`src/rtl/alu_pkg.sv`:
```
// Shared alu definitions: control codes, flag bit positions and the legality check.
package alu_pkg;

  localparam int unsigned CTRL_W = 4;
  localparam int unsigned FLAG_W = 5;

  localparam int unsigned FLAG_EQ   = 0;
  localparam int unsigned FLAG_GTEU = 1;
  localparam int unsigned FLAG_LTU  = 2;
  localparam int unsigned FLAG_GTES = 3;
  localparam int unsigned FLAG_LTS  = 4;

  typedef enum logic [CTRL_W-1:0] {
    ALU_ADD  = 4'b0000,
    ALU_SLL  = 4'b0001,
    ALU_SLT  = 4'b0010,
    ALU_SLTU = 4'b0011,
    ALU_XOR  = 4'b0100,
    ALU_SRL  = 4'b0101,
    ALU_OR   = 4'b0110,
    ALU_AND  = 4'b0111,
    ALU_SUB  = 4'b1000,
    ALU_SRA  = 4'b1101
  } alu_ctrl_e;

  function automatic logic alu_ctrl_legal(input logic [CTRL_W-1:0] ctrl);
    return (ctrl <= 4'd8) || (ctrl == 4'd13);
  endfunction

endpackage

```
`src/rtl/alu.sv`:
```
// Combinational RV32 alu; illegal control codes produce a zero result.
module alu
  import alu_pkg::*;
#(
  parameter int unsigned DATA_W = 32
) (
  input  logic [DATA_W-1:0] a_i,
  input  logic [DATA_W-1:0] b_i,
  input  logic [CTRL_W-1:0] ctrl_i,
  output logic [DATA_W-1:0] res_o,
  output logic [FLAG_W-1:0] flags_o
);

  localparam int unsigned SH_W = $clog2(DATA_W);

  logic [SH_W-1:0] shamt;
  logic            lts;
  logic            ltu;

  assign shamt = b_i[SH_W-1:0];
  assign lts   = $signed(a_i) < $signed(b_i);
  assign ltu   = a_i < b_i;

  always_comb begin
    res_o = '0;
    case (ctrl_i)
      ALU_ADD:  res_o = a_i + b_i;
      ALU_SLL:  res_o = a_i << shamt;
      ALU_SLT:  res_o = DATA_W'(lts);
      ALU_SLTU: res_o = DATA_W'(ltu);
      ALU_XOR:  res_o = a_i ^ b_i;
      ALU_SRL:  res_o = a_i >> shamt;
      ALU_OR:   res_o = a_i | b_i;
      ALU_AND:  res_o = a_i & b_i;
      ALU_SUB:  res_o = a_i - b_i;
      ALU_SRA:  res_o = DATA_W'($signed(a_i) >>> shamt);
      default:  res_o = '0;
    endcase
  end

  always_comb begin
    flags_o            = '0;
    flags_o[FLAG_LTS]  = lts;
    flags_o[FLAG_GTES] = ~lts;
    flags_o[FLAG_LTU]  = ltu;
    flags_o[FLAG_GTEU] = ~ltu;
    flags_o[FLAG_EQ]   = (res_o == '0);
  end

endmodule

```
`src/rtl/alu_arbiter.sv`:
```
// Round-robin sharing of one alu between two requesters with a single registered result slot.
module alu_arbiter
  import alu_pkg::*;
#(
  parameter int unsigned DATA_W = 32,
  parameter int unsigned TAG_W  = 4
) (
  input  logic              clk_w_i,
  input  logic              rst_w_i_l,
  input  logic              req0_valid_w_i,
  output logic              req0_ready_w_o,
  input  logic [DATA_W-1:0] req0_a_w_i,
  input  logic [DATA_W-1:0] req0_b_w_i,
  input  logic [CTRL_W-1:0] req0_ctrl_w_i,
  input  logic [TAG_W-1:0]  req0_tag_w_i,
  input  logic              req1_valid_w_i,
  output logic              req1_ready_w_o,
  input  logic [DATA_W-1:0] req1_a_w_i,
  input  logic [DATA_W-1:0] req1_b_w_i,
  input  logic [CTRL_W-1:0] req1_ctrl_w_i,
  input  logic [TAG_W-1:0]  req1_tag_w_i,
  output logic              resp0_valid_w_o,
  input  logic              resp0_ready_w_i,
  output logic              resp1_valid_w_o,
  input  logic              resp1_ready_w_i,
  output logic [DATA_W-1:0] resp_res_w_o,
  output logic [FLAG_W-1:0] resp_flags_w_o,
  output logic [TAG_W-1:0]  resp_tag_w_o,
  output logic              resp_err_w_o
);

  logic              slot_valid_q, slot_valid_d;
  logic              owner_q, owner_d;
  logic              rr_q, rr_d;
  logic [DATA_W-1:0] res_q, res_d;
  logic [FLAG_W-1:0] flags_q, flags_d;
  logic [TAG_W-1:0]  tag_q, tag_d;
  logic              err_q, err_d;

  logic              owner_ready;
  logic              slot_free;
  logic              grant0, grant1;
  logic [DATA_W-1:0] mux_a, mux_b;
  logic [CTRL_W-1:0] mux_ctrl;
  logic [TAG_W-1:0]  mux_tag;
  logic [DATA_W-1:0] alu_res;
  logic [FLAG_W-1:0] alu_flags;

  // Grant logic: gated by reset so nothing is accepted while the block is held in reset.
  always_comb begin
    owner_ready = owner_q ? resp1_ready_w_i : resp0_ready_w_i;
    slot_free   = ~slot_valid_q | owner_ready;
    grant0      = 1'b0;
    grant1      = 1'b0;
    if (rst_w_i_l && slot_free) begin
      if (req0_valid_w_i && req1_valid_w_i) begin
        grant0 = ~rr_q;
        grant1 = rr_q;
      end else begin
        grant0 = req0_valid_w_i;
        grant1 = req1_valid_w_i;
      end
    end
  end

  assign req0_ready_w_o = grant0;
  assign req1_ready_w_o = grant1;

  assign mux_a    = grant1 ? req1_a_w_i    : req0_a_w_i;
  assign mux_b    = grant1 ? req1_b_w_i    : req0_b_w_i;
  assign mux_ctrl = grant1 ? req1_ctrl_w_i : req0_ctrl_w_i;
  assign mux_tag  = grant1 ? req1_tag_w_i  : req0_tag_w_i;

  alu #(.DATA_W(DATA_W)) u_alu (
    .a_i     (mux_a),
    .b_i     (mux_b),
    .ctrl_i  (mux_ctrl),
    .res_o   (alu_res),
    .flags_o (alu_flags)
  );

  // Slot update: a grant reloads the slot, otherwise an owner drain empties it.
  always_comb begin
    slot_valid_d = slot_valid_q;
    owner_d      = owner_q;
    rr_d         = rr_q;
    res_d        = res_q;
    flags_d      = flags_q;
    tag_d        = tag_q;
    err_d        = err_q;
    if (grant0 || grant1) begin
      slot_valid_d = 1'b1;
      owner_d      = grant1;
      rr_d         = grant0;
      res_d        = alu_res;
      flags_d      = alu_flags;
      tag_d        = mux_tag;
      err_d        = ~alu_ctrl_legal(mux_ctrl);
    end else if (slot_valid_q && owner_ready) begin
      slot_valid_d = 1'b0;
    end
  end

  always_ff @(posedge clk_w_i or negedge rst_w_i_l) begin
    if (!rst_w_i_l) begin
      slot_valid_q <= 1'b0;
      owner_q      <= 1'b0;
      rr_q         <= 1'b0;
      res_q        <= '0;
      flags_q      <= '0;
      tag_q        <= '0;
      err_q        <= 1'b0;
    end else begin
      slot_valid_q <= slot_valid_d;
      owner_q      <= owner_d;
      rr_q         <= rr_d;
      res_q        <= res_d;
      flags_q      <= flags_d;
      tag_q        <= tag_d;
      err_q        <= err_d;
    end
  end

  assign resp0_valid_w_o = slot_valid_q & ~owner_q;
  assign resp1_valid_w_o = slot_valid_q & owner_q;
  assign resp_res_w_o    = res_q;
  assign resp_flags_w_o  = flags_q;
  assign resp_tag_w_o    = tag_q;
  assign resp_err_w_o    = err_q;

endmodule
```
`config.mk`:
```
export PLATFORM = asap7
export DESIGN_NAME = alu_arbiter
export DESIGN_NICKNAME = d
export VERILOG_FILES = /design/src/rtl/alu_pkg.sv /design/src/rtl/alu.sv /design/src/rtl/alu_arbiter.sv
export SDC_FILE = /design/constraint.sdc
export NUM_CORES = 1
export LEC_CHECK = 0
export BUFFER_PORTS_ARGS = -buffer_cell BUFx2_ASAP7_75t_R
export CAP_MARGIN = 20
export CORE_UTILIZATION = 36
export CORNER = TC
export CTS_CLUSTER_DIAMETER = 50
export DETAILED_ROUTE_END_ITERATION = 8
export GPL_TIMING_DRIVEN = 0
export SLEW_MARGIN = 20
export SYNTH_ARGS = -nofsm -noshare
export SYNTH_HDL_FRONTEND = slang
export SYNTH_HIERARCHICAL = 1
export SYNTH_MINIMUM_KEEP_SIZE = 0
export SYNTH_SLANG_ARGS = --single-unit
```
`constraint.sdc`:
```
# times in ps, capacitances in fF
create_clock -name clk_w_i -period 1370 [get_ports clk_w_i]
set_input_delay 274 -clock clk_w_i [delete_from_list [all_inputs] [get_ports clk_w_i]]
set_output_delay 274 -clock clk_w_i [all_outputs]
set_load 1 [all_outputs]
```
`asap7_excerpts/config.mk`:
```
# Excerpt of asap7/config.mk
# The design's config.mk overrides what is set with ?=.
export DONT_USE_CELLS          = *x1p*_ASAP7* *xp*_ASAP7*
export DONT_USE_CELLS          += SDF* ICG*
export MIN_ROUTING_LAYER       ?= M2
export MIN_CLK_ROUTING_LAYER   ?= M4
export MAX_ROUTING_LAYER       ?= M7
```
`asap7_excerpts/tech.lef`:
```
# Excerpt of asap7/lef/asap7_tech_1x_201209.lef
LAYER M1
  TYPE ROUTING ;
  DIRECTION VERTICAL ;
  PITCH 0.036 ;
  WIDTH 0.018 ;
END M1
LAYER M2
  TYPE ROUTING ;
  DIRECTION HORIZONTAL ;
  WIDTH 0.018 ;
  PITCH 0.045 0.036 ;
END M2
LAYER M3
  TYPE ROUTING ;
  DIRECTION VERTICAL ;
  PITCH 0.036 ;
  WIDTH 0.018 ;
END M3
LAYER M4
  TYPE ROUTING ;
  DIRECTION HORIZONTAL ;
  PITCH 0.048 ;
  WIDTH 0.024 ;
END M4
LAYER M5
  TYPE ROUTING ;
  DIRECTION VERTICAL ;
  PITCH 0.048 ;
  WIDTH 0.024 ;
END M5
LAYER M6
  TYPE ROUTING ;
  DIRECTION HORIZONTAL ;
  PITCH 0.064 ;
  WIDTH 0.032 ;
END M6
LAYER M7
  TYPE ROUTING ;
  DIRECTION VERTICAL ;
  PITCH 0.064 ;
  WIDTH 0.032 ;
  TYPE ROUTING ;
  DIRECTION VERTICAL ;
END M7
# Excerpt of asap7/lef/asap7sc7p5t_28_R_1x_220121a.lef
SITE asap7sc7p5t
  CLASS CORE ;
  SIZE 0.054 BY 0.270 ;
END asap7sc7p5t
```
`asap7_excerpts/setRC.tcl`:
```
# Excerpt of asap7/setRC.tcl
# kohm/um and fF/um, for estimates until the routed wires are extracted.
set_layer_rc -layer M2 -resistance 4.62311E-02 -capacitance 1.84542E-01
set_layer_rc -layer M3 -resistance 3.63251E-02 -capacitance 1.53955E-01
set_layer_rc -layer M4 -resistance 2.03083E-02 -capacitance 1.89434E-01
set_layer_rc -layer M5 -resistance 1.93005E-02 -capacitance 1.71593E-01
set_layer_rc -layer M6 -resistance 1.18619E-02 -capacitance 1.76146E-01
set_layer_rc -layer M7 -resistance 1.25311E-02 -capacitance 1.47030E-01
set_wire_rc -signal -resistance 3.23151E-02 -capacitance 1.73323E-01
set_wire_rc -clock -resistance 5.13971E-02 -capacitance 1.44549E-01
```
`asap7_excerpts/cells.lib`:
```
/* An excerpt, not the whole library; the values are those that the flow read. It holds, for a
   selection of cell families, the type with the most total area after synthesis of run 1. Some
   cells of the worst setup path after synthesis of run 1 are included. Some of that path's arcs
   have their delay table, with only the index points near the path's slews and loads. Of an arc's
   conditions, only those that set its delay on the path are kept. All files have the units and
   conditions of the first. Everything else is left out. */
/* asap7/lib/NLDM/asap7sc7p5t_AO_RVT_TT_nldm_211120.lib.gz */
library (asap7sc7p5t_AO_RVT_TT_nldm_211120) {
  delay_model : table_lookup;
  capacitive_load_unit (1,ff);
  leakage_power_unit : "1pW";
  time_unit : "1ps";
  voltage_unit : "1V";
  nom_temperature : 25;
  nom_voltage : 0.7;
  operating_conditions (PVT_0P7V_25C) {
    process : 1;
    temperature : 25;
    voltage : 0.7;
  }
  lu_table_template (delay_template_7x7_x1) {
    variable_1 : input_net_transition;
    variable_2 : total_output_net_capacitance;
  }
  cell (AO21x1_ASAP7_75t_R) {
    area : 0.08748;
    leakage_power () {
      value : 121.333;
    }
    pin (Y) {
      direction : output;
      function : "(A1 * A2) + (B)";
    }
    pin (A1) {
      direction : input;
      capacitance : 0.556025;
    }
    pin (A2) {
      direction : input;
      capacitance : 0.57002;
    }
    pin (B) {
      direction : input;
      capacitance : 0.570737;
    }
  }
  cell (AO21x2_ASAP7_75t_R) {
    area : 0.10206;
    pin (Y) {
      direction : output;
      function : "(A1 * A2) + (B)";
      timing () {
        related_pin : "B";
        timing_sense : positive_unate;
        timing_type : combinational;
        when : "(!A1 * A2)";
        cell_fall (delay_template_7x7_x1) {
          index_1 ("5, 10");
          index_2 ("2.88, 5.76");
          values ( \
            "28.8538, 34.6081", \
            "30.1124, 35.8648" \
          );
        }
      }
    }
    pin (A1) {
      direction : input;
      capacitance : 0.556339;
    }
    pin (A2) {
      direction : input;
      capacitance : 0.5718;
    }
    pin (B) {
      direction : input;
      capacitance : 0.572446;
    }
  }
}
/* asap7/lib/NLDM/asap7sc7p5t_INVBUF_RVT_TT_nldm_220122.lib.gz */
library (asap7sc7p5t_INVBUF_RVT_TT_nldm_211120) {
  lu_table_template (delay_template_7x7_x1) {
    variable_1 : input_net_transition;
    variable_2 : total_output_net_capacitance;
  }
  cell (BUFx6f_ASAP7_75t_R) {
    area : 0.1458;
    pin (Y) {
      direction : output;
      function : "A";
      timing () {
        related_pin : "A";
        timing_sense : positive_unate;
        timing_type : combinational;
        cell_fall (delay_template_7x7_x1) {
          index_1 ("10, 20, 40, 80");
          index_2 ("2.88, 5.76, 11.52");
          values ( \
            "17.6858, 19.9362, 23.7036", \
            "21.2604, 23.4789, 27.2467", \
            "27.2737, 29.6023, 33.501", \
            "35.5785, 38.1133, 42.1747" \
          );
        }
      }
    }
    pin (A) {
      direction : input;
      capacitance : 1.20287;
    }
  }
  cell (INVx1_ASAP7_75t_R) {
    area : 0.04374;
    pin (Y) {
      direction : output;
      function : "!A";
      timing () {
        related_pin : "A";
        timing_sense : negative_unate;
        timing_type : combinational;
        cell_rise (delay_template_7x7_x1) {
          index_1 ("5, 10, 20");
          index_2 ("0.72, 1.44, 2.88");
          values ( \
            "6.90715, 9.84125, 15.5755", \
            "8.69936, 11.6159, 17.3129", \
            "11.5932, 15.2686, 21.1646" \
          );
        }
      }
    }
    pin (A) {
      direction : input;
      capacitance : 0.619928;
    }
  }
}
/* asap7/lib/NLDM/asap7sc7p5t_OA_RVT_TT_nldm_211120.lib.gz */
library (asap7sc7p5t_OA_RVT_TT_nldm_211120) {
  lu_table_template (delay_template_7x7_x1) {
    variable_1 : input_net_transition;
    variable_2 : total_output_net_capacitance;
  }
  cell (OA211x2_ASAP7_75t_R) {
    area : 0.11664;
    leakage_power () {
      value : 158.446;
    }
    pin (Y) {
      direction : output;
      function : "(A1 * B * C) + (A2 * B * C)";
      timing () {
        related_pin : "C";
        timing_sense : positive_unate;
        timing_type : combinational;
        when : "(A1 * !A2 * B)";
        cell_rise (delay_template_7x7_x1) {
          index_1 ("5, 10, 20, 40");
          index_2 ("1.44, 2.88, 5.76");
          values ( \
            "27.2437, 31.3882, 38.2983", \
            "28.2983, 32.4518, 39.37", \
            "30.1584, 34.3029, 41.2192", \
            "33.4002, 37.5604, 44.5144" \
          );
        }
      }
    }
    pin (A1) {
      direction : input;
      capacitance : 0.488092;
    }
    pin (A2) {
      direction : input;
      capacitance : 0.516908;
    }
    pin (B) {
      direction : input;
      capacitance : 0.393812;
    }
    pin (C) {
      direction : input;
      capacitance : 0.404454;
    }
  }
}
/* asap7/lib/NLDM/asap7sc7p5t_SEQ_RVT_TT_nldm_220123.lib */
library (asap7sc7p5t_SEQ_RVT_TT_nldm_220123) {
  cell (DFFASRHQNx1_ASAP7_75t_R) {
    area : 0.37908;
    leakage_power () {
      value : 288.555;
    }
    pin (QN) {
      direction : output;
      function : "IQN";
    }
    pin (CLK) {
      direction : input;
      capacitance : 0.462899;
    }
    pin (D) {
      direction : input;
      capacitance : 0.561679;
    }
    pin (RESETN) {
      direction : input;
      capacitance : 0.73979;
    }
    pin (SETN) {
      direction : input;
      capacitance : 1.07945;
    }
    ff (IQN,IQNN) {
      clear : "!SETN";
      clocked_on : "CLK";
      next_state : "!D";
      preset : "!RESETN";
    }
  }
}
/* asap7/lib/NLDM/asap7sc7p5t_SIMPLE_RVT_TT_nldm_211120.lib.gz */
library (asap7sc7p5t_SIMPLE_RVT_TT_nldm_211120) {
  lu_table_template (delay_template_7x7_x1) {
    variable_1 : input_net_transition;
    variable_2 : total_output_net_capacitance;
  }
  cell (AND2x2_ASAP7_75t_R) {
    area : 0.08748;
    leakage_power () {
      value : 149.786;
    }
    pin (Y) {
      direction : output;
      function : "(A * B)";
    }
    pin (A) {
      direction : input;
      capacitance : 0.483326;
    }
    pin (B) {
      direction : input;
      capacitance : 0.526322;
    }
  }
  cell (AND4x1_ASAP7_75t_R) {
    area : 0.10206;
    pin (Y) {
      direction : output;
      function : "(A * B * C * D)";
      timing () {
        related_pin : "B";
        timing_sense : positive_unate;
        timing_type : combinational;
        cell_rise (delay_template_7x7_x1) {
          index_1 ("5, 10");
          index_2 ("0.72, 1.44");
          values ( \
            "27.9987, 32.177", \
            "29.0644, 33.2194" \
          );
        }
      }
    }
    pin (A) {
      direction : input;
      capacitance : 0.59462;
    }
    pin (B) {
      direction : input;
      capacitance : 0.552521;
    }
    pin (C) {
      direction : input;
      capacitance : 0.549304;
    }
    pin (D) {
      direction : input;
      capacitance : 0.567779;
    }
  }
  cell (FAx1_ASAP7_75t_R) {
    area : 0.20412;
    pin (CON) {
      direction : output;
      function : "(!A * !B) + (!A * !CI) + (!B * !CI)";
      timing () {
        related_pin : "CI";
        timing_sense : negative_unate;
        timing_type : combinational;
        when : "(!A * B)";
        cell_rise (delay_template_7x7_x1) {
          index_1 ("5, 10, 20");
          index_2 ("0.72, 1.44");
          values ( \
            "18.5292, 24.3588", \
            "20.0723, 25.8776", \
            "23.0903, 28.9828" \
          );
        }
      }
    }
    pin (SN) {
      direction : output;
      function : "(A * B * !CI) + (A * !B * CI) + (!A * B * CI) + (!A * !B * !CI)";
    }
    pin (A) {
      direction : input;
      capacitance : 1.82696;
    }
    pin (B) {
      direction : input;
      capacitance : 1.99671;
    }
    pin (CI) {
      direction : input;
      capacitance : 1.49446;
    }
  }
  cell (NAND2x1_ASAP7_75t_R) {
    area : 0.08748;
    leakage_power () {
      value : 91.2355;
    }
    pin (Y) {
      direction : output;
      function : "(!A) + (!B)";
    }
    pin (A) {
      direction : input;
      capacitance : 0.990183;
    }
    pin (B) {
      direction : input;
      capacitance : 0.990331;
    }
  }
}
```
[Use of the excerpt's cells after synthesis of run 1]
Instances and area
  AO21x1: count 245, area 21.433 µm²
  DFFASRHQNx1: count 45, area 17.059 µm²
  OA211x2: count 129, area 15.047 µm²
  AND2x2: count 156, area 13.647 µm²
  NAND2x1: count 145, area 12.685 µm²
  INVx1: count 157, area 6.867 µm²
  AND4x1: count 67, area 6.838 µm²
  BUFx6f: count 11, area 1.604 µm²
  AO21x2: count 12, area 1.225 µm²
  FAx1: count 3, area 0.612 µm²
  types not in the excerpt (40): count 1042, area 118.171 µm²
  total: count 2012, area 215.186 µm²

[Worst setup path after synthesis of run 1, arc by arc]
OpenSTA, ideal clock, no wires.
Start of the path
  kind: input-to-reg
  arrival at the input port: 274.0 ps
Arcs
  AND2x4: timing arc B->Y, edges fall->fall, slew at the input 0.0 ps, load 1.70 fF, cell delay 15.5 ps
  AO211x2: timing arc B->Y, edges fall->fall, slew at the input 9.1 ps, load 9.37 fF, cell delay 40.2 ps
  BUFx6f: timing arc A->Y, edges fall->fall, slew at the input 37.1 ps, load 7.90 fF, cell delay 30.2 ps
  BUFx6f: timing arc A->Y, edges fall->fall, slew at the input 14.5 ps, load 5.41 fF, cell delay 21.3 ps
  AND3x1: timing arc B->Y, edges fall->fall, slew at the input 10.9 ps, load 0.57 fF, cell delay 16.1 ps
  AO21x2: timing arc B->Y, edges fall->fall, slew at the input 7.6 ps, load 4.62 fF, cell delay 33.0 ps
  BUFx3: timing arc A->Y, edges fall->fall, slew at the input 21.8 ps, load 6.28 fF, cell delay 29.1 ps
  BUFx3: timing arc A->Y, edges fall->fall, slew at the input 18.7 ps, load 5.81 fF, cell delay 27.6 ps
  AO21x1: timing arc B->Y, edges fall->fall, slew at the input 17.7 ps, load 0.51 fF, cell delay 23.2 ps
  OA222x2: timing arc C2->Y, edges fall->fall, slew at the input 8.8 ps, load 2.86 fF, cell delay 36.7 ps
  AO21x1: timing arc A2->Y, edges fall->fall, slew at the input 18.5 ps, load 0.63 fF, cell delay 22.5 ps
  BUFx3: timing arc A->Y, edges fall->fall, slew at the input 9.4 ps, load 5.42 fF, cell delay 23.7 ps
  (+4 left out)
  FAx1: timing arc CI->CON, edges fall->rise, slew at the input 12.6 ps, load 1.17 fF, cell delay 24.5 ps
  FAx1: timing arc CON->SN, edges rise->fall, slew at the input 42.3 ps, load 0.40 fF, cell delay 16.4 ps
  AO32x1: timing arc B2->Y, edges fall->fall, slew at the input 22.0 ps, load 1.13 fF, cell delay 35.9 ps
  AOI21x1: timing arc B->Y, edges fall->rise, slew at the input 14.6 ps, load 0.40 fF, cell delay 11.8 ps
  OA211x2: timing arc C->Y, edges rise->rise, slew at the input 12.8 ps, load 0.99 fF, cell delay 27.5 ps
  NAND2x1: timing arc B->Y, edges rise->fall, slew at the input 12.6 ps, load 0.62 fF, cell delay 8.3 ps
  INVx1: timing arc A->Y, edges fall->rise, slew at the input 8.9 ps, load 1.64 fF, cell delay 12.0 ps
  OA211x2: timing arc B->Y, edges rise->rise, slew at the input 17.1 ps, load 0.51 fF, cell delay 27.2 ps
  AND5x1: timing arc E->Y, edges rise->rise, slew at the input 10.7 ps, load 0.99 fF, cell delay 42.2 ps
  AND2x4: timing arc B->Y, edges rise->rise, slew at the input 19.0 ps, load 0.55 fF, cell delay 20.2 ps
  AND4x1: timing arc B->Y, edges rise->rise, slew at the input 6.8 ps, load 0.56 fF, cell delay 27.5 ps
  AO21x1: timing arc B->Y, edges rise->rise, slew at the input 13.9 ps, load 0.56 fF, cell delay 16.0 ps
At the end point
  data arrival time: 985.3 ps
  required time: 1351.0 ps
  setup slack: 365.7 ps

==> impl_results.rst, run 1 <==
.. list-table::
   :header-rows: 1

   * - Metric
     - Value
   * - Resize count post-CTS
     - 0
   * - Boundary pin count
     - 196
   * - Number of design-rule violations left by the first detailed-router iteration
     - 680
   * - Sequential share of the synthesized area
     - 7.927%
   * - Crit path kind
     - input port to flip-flop
   * - Inserted Diodes
     - 0
   * - Routed wire length
     - 9067 µm
   * - Half-perimeter wire length of the detailed placement result
     - 7561 µm
   * - Compound-Gate Fraction of Synth Area
     - 42.32%
   * - Gate count after technology mapping
     - 2012
   * - Drt drc
     - 0
   * - Largest net degree at the start of global routing
     - 48
   * - Clock tree from TritonCTS
     - built
   * - Final Setup Violations
     - 0
   * - Detailed-route vias per instance
     - 9.450
   * - Hold-critical path endpoint
     - resp_res_w_o[19]$_DFFE_PN0P_
   * - Count of buffers added by post-CTS timing repair for setup
     - 0
   * - Count of cells along the worst register-to-register path
     - 26
   * - Max Freq
     - 844.7 MHz
   * - Post-synthesis xor/xnor area fraction
     - 5.366%
   * - Setup repair after global routing missed its margin
     - false
   * - Detail Route Antenna Nets
     - 0
   * - Final worst path period share
     - 86.42%
   * - PortBufs
     - 195
   * - Kind of end point of the critical path
     - flip-flop
   * - Fraction of layout cells with a size suffix above 1
     - 46.26%
   * - Largest cells by area after synthesis
     - AO21x1, DFFASRHQNx1, OA211x2
   * - Reg-to-reg critical path startpoint
     - owner_q$_DFFE_PN0P_
   * - Power per unit of standard cell area
     - 3200 nW/µm²
   * - Layout Utilization
     - 40.12%
   * - Slew @ Worst Pin
     - 221.9 ps
   * - Dominant cell type by area after synthesis
     - AO21x1
   * - H-tree depth
     - 2
   * - Wirelength per Cell
     - 3.718 µm
   * - Hold Path Origin
     - resp_res_w_o[19]$_DFFE_PN0P_
   * - Worst Hold Slack
     - 69.72 ps
   * - Setup skew after layout
     - 4.005 ps
   * - Number of hold buffers added after CTS
     - 0
   * - Cell depth of the worst min-delay path
     - 2
   * - Main combinational cell family by area after synthesis
     - compound AO/OA/AOI/OAI gates
   * - Outcome
     - finished clean
   * - Simple-gate share of the synthesized area
     - 30.53%
   * - Routability Congestion
     - 0.7409
   * - Number of distinct standard cells referenced by the synthesized netlist
     - 50
   * - Total Neg Setup Slack
     - 0 ps
   * - Die X-Extent
     - 26.45 µm
   * - Seq cells post-synth
     - 45
   * - Effective utilization at floorplan
     - 36.28%
   * - Count of clock tree sinks
     - 45
   * - Cell area after synthesis
     - 215.2 µm²
   * - Global route total overflow
     - 0
   * - Relative slew margins
     - 30.66%
   * - Number of placement rows
     - 90
   * - Reg2Reg Setup Slack
     - 386 ps
   * - Clock buffers created by TritonCTS
     - 5
   * - Crit-path max FO
     - 47
   * - Number of slew-limit violations in the final report
     - 0
   * - Clk slew on worst S/H paths
     - 17 ps
   * - Std-Cell Core Area
     - 593.1 µm²
   * - Global-route wire length before repair
     - 12500 µm
   * - RR Endpoint
     - resp_flags_w_o[0]$_DFFE_PN0P_
   * - Detailed-router iteration count before antenna repair
     - 4
   * - Leak Pwr
     - 188.0 nW
   * - Clock Tree Root
     - BUFx8
   * - Fraction of synthesized cell area taken by the top area cell type
     - 9.960%
   * - P&R area growth vs syn
     - 10.57%
   * - Avg Inst Size Synth
     - 0.1070 µm²
   * - Insertion delay of the later-clocked pin in the worst-skew pair
     - 50 ps
   * - Vias in the first global route
     - 19400
   * - Maximum number of buffers from clock root to sink
     - 2
   * - Total number of vias
     - 23050
   * - Warnings, synthesis
     - 33
   * - Critical path arrival
     - 1214 ps
   * - Final critical path time including I/O delays and setup
     - 1184 ps
   * - Critical path launch point type
     - input port
   * - Worst ir drop on vdd
     - 0.8127 mV
   * - Height of the die
     - 26.45 µm
   * - Adder and majority gate portion of the synthesized area
     - 3.699%
   * - # nets final
     - 2411
   * - All-layer global routing usage
     - 14.74%
   * - Total Die Area
     - 699.5 µm²
   * - Data required, critical path
     - 1400 ps
   * - Count of endpoints failing hold in the final timing report
     - 0
   * - Classification of the worst-slack hold path
     - flip-flop to flip-flop
   * - Number of maximum-capacitance constraint violations
     - 0
kinds of logic after synthesis:
family / Yosys count
AOI/OAI and AO/OA: 782
buffers and inverters: 340
xor gates and xnor gates: 72
other: 1
DFF: 45
and+or+nand+nor: 713
adders and majority gates: 59
cells in the mapped netlist, drive strengths merged:
master	number
OAI22	8
OR5	2
OR3	77
OA222	9
AO32	37
FA	3
XNOR2	45
BUF	178
AOI22	9
AND3	136
TIEHI	1
AOI221	15
AND2	158
OA22	13
MAJ	56
AOI211	22
OA221	5
AO31	10
INV	162
OR2	43
AND4	67
OR4	12
OAI21	41
OA31	7
AND5	12
OA211	129
NOR2	42
AO33	1
AO211	8
AO22	21
XOR2	27
AO222	2
AO21	257
AOI21	27
OA33	6
NAND2	146
OA21	123
NAND3	18
AO221	32
DFFASRHQN	45
cell type report:
class | instances | area, µm²
buffer | 178 | 14.65
clock buffer | 8 | 1.356
fill | 3063 | 355.2
inverter | 162 | 7.159
multi-input combinational | 1626 | 176.3
sequential | 45 | 17.06
tap | 180 | 5.249
tie | 45 | 1.968
timing repair buffer | 195 | 14.22
metrics by stage:
step | cells | instance area [µm²] | power (W) | worst slack, ps
floorplan | 2056 | 217.1 | 0.0005823 | 365.7
global placement | 2431 | 236.6 | 0.0007108 | 157.9
detailed placement | 2431 | 236.6 | 0.0007136 | 153.9
CTS | 2439 | 237.9 | 0.0007460 | 202.4
global route | 2439 | 237.9 | 0.0007770 | 167.8
finish | 2439 | 237.9 | 0.0007614 | 186.1
report_power, final:
part | switching (W) | total (W) | internal [W]
logic | 0.000371 | 0.000660 | 0.000289
registers | 0.00000639 | 0.0000691 | 0.0000627
clock network | 0.0000128 | 0.0000321 | 0.0000193
state kept, by name, summed over array words and instances (netlist names):
signal,flops
resp_tag_w_o,4
rr_q,1
slot_valid_q,1
resp_err_w_o,1
resp_res_w_o,32
owner_q,1
resp_flags_w_o,5
layout by cell type (no fill, tap or decap), types with 37 or more instances in the layout:
cell	instances
BUFx2	339
AO21x1	245
INVx1	157
AND2x2	156
NAND2x1	145
AND3x1	135
OA211x2	129
OA21x2	123
OR3x1	77
AND4x1	67
MAJx2	56
DFFASRHQNx1	45
TIEHIx1	45
XNOR2x2	45
OR2x2	43
NOR2x1	42
OAI21x1	41
AO32x1	37
worst max-delay path, cell delays in order:
cell and delay [ps]:
BUFx2 82, AND3x2 68, BUFx6f 27, BUFx2 42, AND3x1 30, AO21x1 17, BUFx2 37, INVx1 44
AO21x1 34, OA222x2 38, AO21x1 26, BUFx3 26, OAI21x1 31, AOI221x1 43, MAJx2 40, MAJx2 31
FAx1 45, AO32x1 37, AOI21x1 12, OA211x2 28, NAND2x1 11, INVx1 15, OA211x2 29, AND5x1 43
AND2x4 21, AND4x1 30, AO21x1 17
per-layer routing:
layer	wire length [µm]	global-route usage [%]	vias up
M7	11	0.1832	-
M1	-	-	7861
M5	519	4.899	22
M6	51	0.7545	8
M4	1693	7.571	430
M3	3914	27.25	2652
M2	2876	32.18	12080
worst max path at each step:
stage / slack [ps] / end / depth (start not counted) / startpoint
floorplan: 366 / resp_flags_w_o[0]$_DFFE_PN0P_ / 27 / resp0_ready_w_i
global placement: 158 / resp_flags_w_o[0]$_DFFE_PN0P_ / 27 / rst_w_i_l
detailed placement: 154 / resp_flags_w_o[0]$_DFFE_PN0P_ / 27 / rst_w_i_l
CTS: 202 / resp_flags_w_o[0]$_DFFE_PN0P_ / 27 / rst_w_i_l
global route: 168 / resp_flags_w_o[0]$_DFFE_PN0P_ / 27 / rst_w_i_l
finish: 186 / resp_flags_w_o[0]$_DFFE_PN0P_ / 27 / rst_w_i_l
No activity file was read; power rests on OpenSTA's default activity.
==> inputs of run 2 (changes only) <==
CORE_UTILIZATION = 40   (was 36)
==> impl_results.rst, run 2 (synthesis gave the netlist of run 1 again) <==
.. list-table::
   :header-rows: 1

   * - Metric
     - Value
   * - Detailed-router iteration count before antenna repair
     - 5 (+1)
   * - Critical path launch point type
     - input port
   * - Clock tree from TritonCTS
     - built
   * - Most common cell type on the critical path
     - AO21x1
   * - Area of all placed cells without fillers
     - 237.4 µm² (-0.21%)
   * - Final worst path period share
     - 86.31% (-0.10 points)
   * - Final critical path time including I/O delays and setup
     - 1182 ps (-1.404 ps)
   * - Effective utilization at floorplan
     - 40.47% (+4.2 points)
   * - Classification of the worst-slack hold path
     - flip-flop to flip-flop
   * - Number of hold buffers added after CTS
     - 0 (unchanged)
   * - Net Switching
     - 0.0003886 W (-0.29%)
   * - Resize count post-CTS
     - 0 (unchanged)
   * - Setup repair after global routing missed its margin
     - false
   * - Number of slew-limit violations in the final report
     - 0 (unchanged)
   * - Count of endpoints failing hold in the final timing report
     - 0 (unchanged)
   * - Kind of cell adding the most delay to the critical path
     - compound AO/OA/AOI/OAI gates
   * - Max Freq
     - 845.7 MHz (+0.12%)
   * - Boundary pin count
     - 196 (unchanged)
   * - Sw frac
     - 51.51% (+0.32 points)
   * - Total Neg Setup Slack
     - 0 ps (unchanged)
   * - Worst ir drop on vdd
     - 0.7596 mV (-6.5%)
   * - Wirelength per Cell
     - 3.680 µm (-1.0%)
   * - Number of maximum-capacitance constraint violations
     - 0 (unchanged)
   * - P&R area growth vs syn
     - 10.33%
   * - Count of buffers added by post-CTS timing repair for setup
     - 0 (unchanged)
   * - Routed wire length
     - 8938 µm (-1.4%)
   * - Drt drc
     - 0 (unchanged)
   * - Number of design-rule violations left by the first detailed-router iteration
     - 768 (+13%)
   * - Cell count after placement
     - 2421 (-0.41%)
   * - H-tree depth
     - 2 (unchanged)
   * - Hold Path Origin
     - resp_err_w_o$_DFFE_PN0P_
   * - Data required, critical path
     - 1403 ps (+2 ps)
   * - Vias in the first global route
     - 19300 (-0.54%)
   * - Clock Tree Root
     - BUFx8
   * - Most frequent cells in the layout
     - BUFx2, AO21x1, INVx1
   * - Leak Pwr
     - 187.7 nW (-0.20%)
   * - Clk slew on worst S/H paths
     - 18 ps (about the same)
   * - Crit-path max FO
     - 47 (unchanged)
   * - Detailed-route vias per instance
     - 9.425 (-0.27%)
   * - Kind of end point of the critical path
     - flip-flop
   * - Clock buffers created by TritonCTS
     - 5 (unchanged)
   * - Outcome
     - finished clean
   * - Crit path kind
     - input port to flip-flop
   * - Relative slew margins
     - 32.01% (+1.4 points)
   * - Half-perimeter wire length of the detailed placement result
     - 7470 µm (-1.2%)
   * - Maximum number of buffers from clock root to sink
     - 2 (unchanged)
   * - Largest register FFs
     - 32 (unchanged)
   * - Routability Congestion
     - 0.7509 (+1.3%)
   * - Height of the die
     - 25.19 µm (-4.7%)
   * - Inserted Diodes
     - 0 (unchanged)
   * - Final Setup Violations
     - 0 (unchanged)
   * - # nets final
     - 2411 (unchanged)
   * - Sequential cell fraction of total power
     - 9.2% (about the same)
   * - Final std cells w/o fill
     - 2429 (-0.41%)
   * - Power per unit of standard cell area
     - 3178 nW/µm² (-0.69%)
   * - Number of fillers in the final layout
     - 2959 (-3.4%)
   * - Crit path launch
     - rst_w_i_l
   * - Largest stage delay on the critical path
     - 83 ps (about the same)
   * - All-layer global routing usage
     - 16.07% (+1.3 points)
   * - Count of clock tree sinks
     - 45 (unchanged)
   * - Number of placement rows
     - 85 (-5.6%)
   * - Total number of vias
     - 22890 (-0.68%)
   * - Global route total overflow
     - 0 (unchanged)
   * - Combinational group share of total power
     - 87.2% (+0.5 points)
   * - Area after detailed placement
     - 236.3 µm² (-0.12%)
   * - Internal
     - 0.0003657 W (-1.5%)
   * - Insertion delay of the later-clocked pin in the worst-skew pair
     - 49 ps (about the same)
   * - Total Die Area
     - 634.7 µm² (-9.3%)
   * - Fraction of layout cells with a size suffix above 1
     - 46.26% (unchanged)
   * - PortBufs
     - 195 (unchanged)
   * - Crit path buf inv count
     - 7 (unchanged)
   * - Slew @ Worst Pin
     - 217.6 ps (-4.320 ps)
   * - Detail Route Antenna Nets
     - 0 (unchanged)
   * - Global-route wire length before repair
     - 12380 µm (-0.94%)
   * - Share of total power in the clock network
     - 3.7% (-0.5 points)
   * - Critical path arrival
     - 1215 ps (about the same)
   * - Std-Cell Core Area
     - 531.7 µm² (-10%)
   * - Most common cell after layout, fill and taps aside
     - BUFx2
   * - Setup skew after layout
     - 2.995 ps (-1.009 ps)
   * - Reg-to-reg critical path startpoint
     - owner_q$_DFFE_PN0P_
   * - Largest net degree at the start of global routing
     - 48 (unchanged)
   * - Die X-Extent
     - 25.19 µm (-4.7%)
   * - Master of the slowest instance on the critical path
     - BUFx2
## run 2: cell types whose count changed in the layout (fill, tap and decap cells not counted), sizes merged
| cell | delta |
|---|---|
| BUF | -3 |
| INV | +3 |
## run 2: through the flow
| stage | util (%) | total power (W) | setup slack [ps] | hold WS [ps] |
|---|---|---|---|---|
| 3_3_place_gp | 44.44 | 0.0007094 | 160.6 | 70.21 |
| 5_1_grt | 44.66 | 0.0007706 | 169.1 | 71.46 |
| 4_1_cts | 44.66 | 0.0007390 | 206.1 | 68.77 |
| 6_report | 44.66 | 0.0007545 | 187.5 | 68.92 |
| 3_5_place_dp | 44.44 | 0.0007110 | 154.7 | 69.29 |
| 2_1_floorplan | - | 0.0005823 | 365.7 | 68.05 |
## run 2: power groups by stage
| stage | Sequential [W] | Clock [W] | Combinational (W) |
|---|---|---|---|
| floorplan | 0.0000695 | 0 | 0.000513 |
| global placement | 0.0000699 | 0 | 0.000640 |
| detailed placement | 0.0000702 | 0 | 0.000641 |
| CTS | 0.0000691 | 0.0000280 | 0.000642 |
| global route | 0.0000700 | 0.0000290 | 0.000672 |
| finish | 0.0000691 | 0.0000276 | 0.000658 |
## run 2: routing by layer
| metal | share of wire [%] | vias to the layer above | routed length [µm] | GRT usage, % |
|---|---|---|---|---|
| M1 | - | 7861 | - | - |
| M2 | 31 | 11980 | 2806 | 34.03 |
| M3 | 44 | 2571 | 3917 | 30.49 |
| M4 | 19 | 441 | 1680 | 9.327 |
| M5 | 5.4 | 39 | 484 | 4.891 |
| M6 | 0.40 | 4 | 36 | 0.009796 |
| M7 | 0.15 | - | 13 | 0.2186 |
## run 2: worst paths after layout
path / to / slack [ps] / cells past startpoint
setup / recovery: resp_flags_w_o[0]$_DFFE_PN0P_ / 188 / 27
hold / removal: resp_err_w_o$_DFFE_PN0P_ / 69 / 2
max in group asynchronous: slot_valid_q$_DFFE_PN0P_ / 1064 / 1
hold reg to reg: resp_err_w_o$_DFFE_PN0P_ / 69 / 2
min in group asynchronous: resp_res_w_o[1]$_DFFE_PN0P_ / 258 / 1
setup reg to reg: resp_flags_w_o[0]$_DFFE_PN0P_ / 393 / 26
## run 2: tightest hold or removal path, delay by kind of cell (launching register included)
family	cells	cell delay [ps]
DFF	1	53
AOI/OAI and AO/OA	1	20
buffers and inverters	1	11
## run 2: final cells by class
| cell class | count | area (µm²) | share of cell area [%] |
|---|---|---|---|
| Multi-Input combinational cell | 1626 | 176.3 | 74.24 |
| Timing Repair Buffer | 195 | 14.22 | 5.987 |
| Clock buffer | 5 | 0.8748 | 0.3685 |
| Buffer | 178 | 14.65 | 6.172 |
| Clock inverter | 3 | 0.2624 | 0.1105 |
| Sequential cell | 45 | 17.06 | 7.185 |
| Tap cell | 170 | 4.957 | 2.088 |
| Tie cell | 45 | 1.968 | 0.8290 |
| Inverter | 162 | 7.159 | 3.015 |
